[src/rtl/samples_pkg.sv]
`default_nettype none
// samples_pkg - sample type and capture-source state encoding shared by the sparse sample path.
// Revision: 1.0
package samples_pkg;

    typedef logic [9:0] smpl_t;

    typedef enum logic [2:0] {
        S_FILL   = 3'd0,
        S_ARMED  = 3'd1,
        S_POST   = 3'd2,
        S_AVAIL  = 3'd3,
        S_STREAM = 3'd4
    } src_state_t;

endpackage
`default_nettype wire

[src/rtl/smpl_ram.sv]
`default_nettype none
// smpl_ram - simple dual-port sample RAM, one write port and a registered, resettable read port.
// Revision: 1.0
module smpl_ram
    import samples_pkg::*;
#(
    parameter int SIZE = 256,
    parameter int AW   = $clog2(SIZE)
) (
    input  logic          clk,
    input  logic          rst,
    input  logic          i_we,
    input  logic [AW-1:0] i_waddr,
    input  smpl_t         i_wdata,
    input  logic          i_re,
    input  logic [AW-1:0] i_raddr,
    output smpl_t         o_rdata
);

    smpl_t r_mem [SIZE];
    smpl_t r_rdata;

    always_ff @(posedge clk) begin
        if (i_we) begin
            r_mem[i_waddr] <= i_wdata;
        end
    end

    // Read register holds its value whenever no read is requested.
    always_ff @(posedge clk) begin
        if (rst) begin
            r_rdata <= '0;
        end else if (i_re) begin
            r_rdata <= r_mem[i_raddr];
        end
    end

    assign o_rdata = r_rdata;

endmodule
`default_nettype wire

[src/rtl/samples_sparse_src.sv]
`default_nettype none
// samples_sparse_src - decimating triggered capture into a circular buffer; serves a frozen frame on request.
// Revision: 1.0
module samples_sparse_src
    import samples_pkg::*;
#(
    parameter int SIZE    = 256,
    parameter int PRE     = 128,
    parameter int DIV     = 4,
    parameter int TIMEOUT = 65535
) (
    input  logic       clkSmpl,
    input  logic       reset,
    input  logic [9:0] adc,
    input  logic [9:0] trig_level,
    input  logic       trig_rising,
    input  logic       auto_en,
    input  logic       smpl_req,
    output logic       smpl_avail,
    output logic [9:0] smpl,
    output logic       triggered
);

    localparam int AW = $clog2(SIZE);
    localparam int CW = AW + 1;
    localparam int DW = (DIV > 1) ? $clog2(DIV) : 1;
    localparam int TW = $clog2(TIMEOUT + 1);

    localparam logic [DW-1:0] c_DIV_LAST  = DW'(DIV - 1);
    localparam logic [AW-1:0] c_PRE       = AW'(PRE);
    localparam logic [AW-1:0] c_FILL_LAST = AW'(PRE - 1);
    localparam logic [AW-1:0] c_POST_LAST = AW'(SIZE - PRE - 1);
    localparam logic [CW-1:0] c_SIZE      = CW'(SIZE);
    localparam logic [CW-1:0] c_CNT_LAST  = CW'(SIZE - 1);
    localparam logic [TW-1:0] c_TO_LAST   = TW'(TIMEOUT - 1);
    localparam bit            c_POST_ONE  = (SIZE - PRE == 1);

    src_state_t    r_state;
    src_state_t    w_next;
    logic [DW-1:0] r_dcnt;
    logic [AW-1:0] r_wp;
    logic [AW-1:0] r_rp;
    logic [AW-1:0] r_tp;
    logic [AW-1:0] r_fcnt;
    logic [AW-1:0] r_pcnt;
    logic [CW-1:0] r_cnt;
    logic [TW-1:0] r_tcnt;
    smpl_t         r_prev;
    logic          r_trig;

    logic          w_st;
    logic          w_streaming;
    logic          w_store;
    logic          w_trig;
    logic          w_capture;
    logic          w_freeze;
    logic          w_rd;
    logic [AW-1:0] w_tp;

    always_comb begin
        w_st        = (r_dcnt == '0);
        w_streaming = (r_state == S_AVAIL) || (r_state == S_STREAM);
        w_store     = w_st && !w_streaming;
        w_trig      = trig_rising ? ((r_prev < trig_level) && (adc >= trig_level))
                                  : ((r_prev > trig_level) && (adc <= trig_level));
        // The timeout fires on the strobe that brings the Armed store count up to TIMEOUT.
        w_capture   = w_st && (r_state == S_ARMED)
                      && (w_trig || (auto_en && (r_tcnt == c_TO_LAST)));
        w_freeze    = (w_capture && c_POST_ONE)
                      || (w_st && (r_state == S_POST) && (r_pcnt == c_POST_LAST));
        w_rd        = w_streaming && smpl_req && (r_cnt < c_SIZE);
        w_tp        = (r_state == S_POST) ? r_tp : r_wp;
    end

    always_comb begin
        w_next = r_state;
        case (r_state)
            S_FILL:   if (w_store && (r_fcnt == c_FILL_LAST)) w_next = S_ARMED;
            S_ARMED:  if (w_freeze) w_next = S_AVAIL;
                      else if (w_capture) w_next = S_POST;
            S_POST:   if (w_freeze) w_next = S_AVAIL;
            S_AVAIL:  if (w_rd) w_next = (r_cnt == c_CNT_LAST) ? S_FILL : S_STREAM;
            S_STREAM: if (w_rd && (r_cnt == c_CNT_LAST)) w_next = S_FILL;
            default:  w_next = S_FILL;
        endcase
    end

    always_ff @(posedge clkSmpl) begin
        if (reset) begin
            r_state <= S_FILL;
        end else begin
            r_state <= w_next;
        end
    end

    always_ff @(posedge clkSmpl) begin
        if (reset) begin
            r_dcnt <= '0;
            r_wp   <= '0;
            r_rp   <= '0;
            r_tp   <= '0;
            r_fcnt <= '0;
            r_pcnt <= '0;
            r_cnt  <= '0;
            r_tcnt <= '0;
            r_prev <= '0;
            r_trig <= 1'b0;
        end else begin
            r_trig <= w_freeze;
            // Holding the decimator at zero while serving restarts it cleanly on Fill entry.
            if (w_streaming || (r_dcnt == c_DIV_LAST)) begin
                r_dcnt <= '0;
            end else begin
                r_dcnt <= r_dcnt + 1'b1;
            end
            if (w_store) begin
                r_wp   <= r_wp + 1'b1;
                r_prev <= adc;
            end
            if (r_state != S_FILL) begin
                r_fcnt <= '0;
            end else if (w_store) begin
                r_fcnt <= r_fcnt + 1'b1;
            end
            if (r_state != S_ARMED) begin
                r_tcnt <= '0;
            end else if (w_st && (r_tcnt != c_TO_LAST)) begin
                r_tcnt <= r_tcnt + 1'b1;
            end
            if (w_capture) begin
                r_tp   <= r_wp;
                r_pcnt <= AW'(1);
            end else if ((r_state == S_POST) && w_store) begin
                r_pcnt <= r_pcnt + 1'b1;
            end
            if (w_freeze) begin
                r_rp  <= w_tp - c_PRE;
                r_cnt <= '0;
            end else if (w_rd) begin
                r_rp  <= r_rp + 1'b1;
                r_cnt <= r_cnt + 1'b1;
            end
        end
    end

    smpl_ram #(
        .SIZE (SIZE),
        .AW   (AW)
    ) u_ram (
        .clk     (clkSmpl),
        .rst     (reset),
        .i_we    (w_store),
        .i_waddr (r_wp),
        .i_wdata (adc),
        .i_re    (w_rd),
        .i_raddr (r_rp),
        .o_rdata (smpl)
    );

    assign smpl_avail = w_streaming;
    assign triggered  = r_trig;

endmodule
`default_nettype wire

[config.mk]
export PLATFORM = ihp-sg13g2
export DESIGN_NAME = samples_sparse_src
export DESIGN_NICKNAME = d
export VERILOG_FILES = /design/src/rtl/samples_pkg.sv /design/src/rtl/smpl_ram.sv /design/src/rtl/samples_sparse_src.sv
export SDC_FILE = /design/constraint.sdc
export NUM_CORES = 2
export LEC_CHECK = 0
export ABC_CLOCK_PERIOD_IN_PS = 2360
export BUFFER_PORTS_ARGS = -buffer_cell sg13g2_buf_4
export CORE_UTILIZATION = 60
export CTS_CLUSTER_SIZE = 4
export DETAILED_ROUTE_END_ITERATION = 6
export GPL_ROUTABILITY_DRIVEN = 1
export PLACE_DENSITY = 0.82
export REMOVE_ABC_BUFFERS = 1
export SLEW_MARGIN = 20
export SYNTH_ARGS = -nofsm -noshare
export SYNTH_HDL_FRONTEND = slang
export SYNTH_SLANG_ARGS = --single-unit
export TNS_END_PERCENT = 5
[constraint.sdc]
create_clock -name clkSmpl -period 2.36 [get_ports clkSmpl]
set_input_delay 0.59 -clock clkSmpl [delete_from_list [all_inputs] [get_ports clkSmpl]]
set_output_delay 0.59 -clock clkSmpl [all_outputs]
set_load 0.1 [all_outputs]
# Word level (Yosys, flattened, before mapping)
# Memory sizes are Yosys's and may differ from the RTL's. A register that Yosys moved wholly into a read port is not among the register bits.
# Index checks and enable logic that the tools add are counted.
[word_totals]
out_inout_bits = 12
word_cells = 87
ff_bits = 81
mem_bits_rw = 2560
inputBits = 25
mem_count = 1
[classes]
n_lt_le_gt_ge = 5
n_addsub = 8
n_eq_ne = 16
reduce_logical = 29
muxes = 16
[memory_table]
columns = ["name", "depth", "word_bits", "rd", "rd_ports_with_merged_regs", "wr", "line_no", "rtl"]
rows = [
  ["u_ram.r_mem", 256, 10, 1, 1, 1, "smpl_ram.sv:20", "smpl_t r_mem [SIZE];"],
]
[op_table]
columns = ["cell", "n"]
rows = [
  ["$add 8x1->8 const B", 4],
  ["$mux 8", 3],
  ["$mux 3", 7],
  ["$add 16x1->16 const B", 1],
  ["$eq 16x16->1 const B", 1],
  ["$eq 8x7->1 const B", 2],
  ["$ne 16x16->1 const B", 1],
  ["$pmux 3 s5", 1],
  ["$logic_and 1x1->1", 14],
  ["$ge 10x10->1", 1],
  ["$gt 10x10->1", 1],
  ["$le 10x10->1", 1],
  ["$lt 10x10->1", 1],
  ["$reduce_or 2->1", 5],
  ["$add 9x1->9 const B", 1],
  ["$eq 9x8->1 const B", 1],
  ["$lt 9x9->1 const B", 1],
  ["$sub 8x8->8 const B", 1],
  ["$eq 3x2->1 const B", 2],
  ["$ne 2x2->1 const B", 3],
  ["$mux 1", 5],
  ["$reduce_and 5->1", 1],
  ["$reduce_bool 2->1", 2],
  ["$eq 3x1->1 const B", 1],
  ["other kinds (11)", 13],
]

# Depth between registers and ports, before layout
[depth]
ltp_word = 8
mapped_depth = 14

# Modules after synthesis
# Synthesis repeated with hierarchy kept, for this count alone.
[hier_totals]
hier_cells = 8436
area_unflattened_um2 = 231747.6
[by_module_without_submodules]
columns = ["module", "cells_per_inst", "n_inst", "area_each_um2"]
rows = [
  ["smpl_ram", 7933, 1, 223488.5],
  ["samples_sparse_src", 503, 1, 8259.0],
]

# Worst setup path before layout
# Ideal clock, no wire load.
[synth_path]
path_type = "input port to flip-flop"
startpoint = "input trig_level[3]"
endpoint = "register r_tp[4]"
stages = 14
setup_slack_ps = 165
n_path_buf = 5
t_required_ps = 2238
arrival_time_ps = 2073
path_cell_list = "buf_4 xor2_1 nor3_2 a221oi_1 buf_2 o21ai_1 a21o_1 a221oi_1 mux2_2 buf_8 nor2_2 buf_8 buf_16 mux2_1"
[synth_via]
elab_chain_len = 5
elab_cells_between_ends = 9
cone_classes = "order compare: 4; mux: 1; reduce/logical: 4"
[synth_rtl]
columns = ["item", "line_no", "rtl"]
rows = [
  ["from (decl)", "samples_sparse_src.sv:15", "input logic [9:0] trig_level,"],
  ["$gt 10x10->1, or another cell as far along", "samples_sparse_src.sv:65", ": ((r_prev > trig_level) && (adc <= trig_level));"],
  ["$logic_and 1x1->1, on equally long branches", "samples_sparse_src.sv:65, samples_sparse_src.sv:64", ""],
  ["$mux 1 (*)", "samples_sparse_src.sv:64", "w_trig = trig_rising ? ((r_prev < trig_level) && (adc >= trig_level))"],
  ["$logic_or 1x1->1 (*)", "samples_sparse_src.sv:68", "&& (w_trig || (auto_en && (r_tcnt == c_TO_LAST)));"],
  ["$logic_and 1x1->1 (*)", "samples_sparse_src.sv:68", ""],
  ["to (signal assigned)", "samples_sparse_src.sv:131", "r_tp <= r_wp;"],
  ["to (decl)", "samples_sparse_src.sv:43", "logic [AW-1:0] r_tp;"],
]
# Every way passes the cells marked *; elsewhere a longest branch is shown, timed or not.
# A chain may end at the register's enable or synchronous reset.

==> flow_summary.ini <==
[synthesis]
synth_comb_area_leader = multiplexers
yosys.area.top_type = dfrbpq_1
synth_cell_type_count = 38
synthTopCellsByArea = dfrbpq_1 57%, mux2_1 17%, mux4_1 11%, o21ai_1 2.9%, nand2_1 2.6%
synth_area_sq_mm = 0.228
synth_top_area_frac = 0.570
synthMuxAreaShare = 0.277
synth_compound_area_frac = 0.0404
syn_inst = 9083
seq_area_frac_synth = 0.570
synthFlopType = dfrbpq_1
synth-simple-area-share = 0.0596
synth_xor_area_frac = 0.00414
yosysWarningCount = 1
syn_area_per_cell_sq_um = 25.1
yosys_register_bits = 2651

[power]
power_density_mw_per_mm2 = 485
vdd_drop_max_mv = 14.9
cellLeakagePower_nw = 8440

[global_route]
grt-ovfl-total = 0
use_metal4 = 0.0270
grt_first_pass_wirelength_um = 838000
grt_pass1_vias = 93200
top_usage_layer = Metal2
use_metal2 = 0.422
grt_util_all_layers = 0.173
antenna_found_initial = 2
use_metal3 = 0.256
grt_start_max_net_pins = 17

[clock_network]
cts_buffers = 808
clock_latency_ns = 0.50
clock_path_buffers = 4
htree_levels = 7
cts_tree = done
hold_buffers = 0
cts-root-buf = buf_16
clkTransAtPathRegs_ns = 0.02
cts.sinks = 2651

[sta]
worst_slew_pin_slew_ns = 0.523
relSlewSlack = 0.792
drv_fanout = 2
setup_viol = 2
slew_viol_final = 0
final.min_clock_period_ns = 2.38
rsz0062_at_grt = true
fin_worst_skew_ns = 0.0235
fmax_ghz = 0.420
fin_crit_sh = 1.01
hold_viol = 0
setup_ws_ns = -0.0218
whs_ns = 0.286

[placed_design]
placed_area_sq_mm = 0.253
portBuffers = 36
gp_congestion = 0.524
place_inst = 12400
place_hpwl_um = 384000

[status]
violations = max-fanout violations, negative setup slack
run_status = finished with violations

[die]
dieArea_sq_mm = 0.424
die_w_um = 651
fp.dieH_um = 651
core_sq_mm = 0.377
io_pins = 37
row_count = 162
initial_core_util = 0.604
nWellTaps = 0

[drt]
num_vias = 93600
via_per_inst = 7.00
drt-wirelength-per-cell_um = 44.1
ant_nets = 0
dr.pass1.iters = 6
drt_iter0_drc = 8697
wl_um = 590000
route.detailed.drc = 0

[layout]
seq_area_sq_mm = 0.130
multiInputGateArea_sq_mm = 0.0868
fin_util = 0.782
nets = 13300
final_cell_count_no_fill = 13400
drive_gt1_frac = 0.137
num-fill-cells = 11300
synthToLayoutAreaGrowth_pct = 29.5
final_area_sq_mm = 0.295

[critical_path]
regToRegSetupSlack_ns = -0.02
crit_chain = buf_8, buf_16, buf_1, buf_8, buf_8, buf_1, mux4_1, nor2_1, a21oi_1, a21o_1, o21ai_1, a21oi_2, a21oi_1, a21oi_1
max_stage_delay_ns = 0.31
critPathMaxFanout = 8
cp.arrival_ns = 2.75
crit_buf_inv = 6
cpLargestDelayFamily = compound AO/OA/AOI/OAI gates
criticalPathCategory = register to register
startpoint_type = register
critPathSlowestCell = o21ai_1
end_kind = register
critical_path_required_ns = 2.73

[min_path]
min_path_type = register to register

[job]
drv_cap = 0
-- timing repair --
item / in CTS / in global routing
pin swaps: 15 / 29
endpoints found under the hold margin: 0 / 0
endpoints found under the setup margin: 18 / 590
resized for setup: 38 / 61
setup buffers: 3 / 10
gates cloned: 0 / 0
-- routing by layer --
metal / routed length [um] / vias up
Metal5: 3250 / -
Metal4: 56800 / 248
Metal2: 288000 / 46000
Metal1: - / 41400
Metal3: 242000 / 5918
-- placed cells by master (no fill, tap or decap), types with 5 or more instances in the layout --
master	netlist	final
buf_8	54	144
nor4_1	15	11
and2_1	30	30
or2_1	13	13
a21o_1	12	12
and4_1	6	6
o21ai_1	721	721
dfrbpq_1	2651	2647
nand4_1	25	25
buf_4	365	254
nand2_2	132	135
nor3_1	50	48
xor2_1	29	29
nor2_2	3	10
nor2b_1	40	40
nor3_2	11	13
buf_16	1	920
or4_1	7	7
xnor2_1	36	36
a22oi_1	57	57
tiehi	1	2651
inv_1	25	24
a221oi_1	73	73
antennanp	0	5
nor2_1	164	157
buf_1	384	951
a21oi_2	0	9
mux2_1	2143	2143
nand2b_1	200	199
mux4_1	632	632
a21oi_1	90	81
nand2_1	808	805
buf_2	175	332
nand3_1	115	115
-- report_power, final --
part           total [W]  internal [W]  switching, W
registers         0.0620        0.0611      0.000987
clock network     0.0763        0.0559        0.0203
logic            0.00466       0.00201       0.00264
-- worst min-delay path: stages (launching register included) --
cell,delay [ns]
dfrbpq_1,0.17
nand2_1,0.04
o21ai_1,0.04
-- cells in the mapped netlist, types with 57 or more instances --
library cell  instances
o21ai_1             721
nand3_1             115
a221oi_1             73
dfrbpq_1           2651
buf_4               365
mux4_1              632
mux2_1             2143
nor2_1              164
buf_1               384
a21oi_1              90
a22oi_1              57
nand2_2             132
buf_2               175
nand2b_1            200
nand2_1             808
-- through the flow --
step | power [W] | TNS, ns | setup slack (ns)
floorplan | 0.0645 | -1413.78 | -19.15
global placement | 0.0661 | -4.61 | -0.541
detailed placement | 0.0664 | -2.50 | -0.502
CTS | 0.142 | -0.0510 | -0.0238
global route | 0.145 | -0.523 | -0.0999
finish | 0.143 | -0.0315 | -0.0218
-- flip-flops by register name, indices dropped and copies added (netlist names) --
| register | count |
|---|---|
| r_dcnt | 2 |
| r_cnt | 9 |
| r_tp | 8 |
| r_fcnt | 8 |
| r_prev | 10 |
| r_wp | 8 |
| r_tcnt | 16 |
| r_state | 3 |
| r_pcnt | 8 |
| r_rp | 8 |
| u_ram.o_rdata | 10 |
| u_ram.r_mem | 2560 |
| triggered | 1 |
-- logic make-up after synthesis --
group                  Yosys count
multiplexers                  2776
flip-flops                    2651
AND/OR/NAND/NOR               1633
buffers and inverters         1004
AO/OA/AOI/OAI                  953
XOR/XNOR                        65
other                            1
-- layout make-up --
type,instances,area share
clock inverters,1,0.0000185
multi-input cells,5427,0.295
inverters,25,0.000486
repair buffers,1688,0.0587
flip-flops and latches,2651,0.440
tie cells,2651,0.0653
clock buffers,913,0.140
diodes,5,0.0000923
-- worst paths after layout --
path,start,endpoint,cells past startpoint
setup / recovery,r_rp[0],u_ram.o_rdata[9],14
hold / removal,u_ram.r_mem[103][9],u_ram.r_mem[103][9],2
setup reg to reg,r_rp[0],u_ram.o_rdata[9],14
hold reg to reg,u_ram.r_mem[103][9],u_ram.r_mem[103][9],2
No activity file was read; power rests on OpenSTA's default activity.
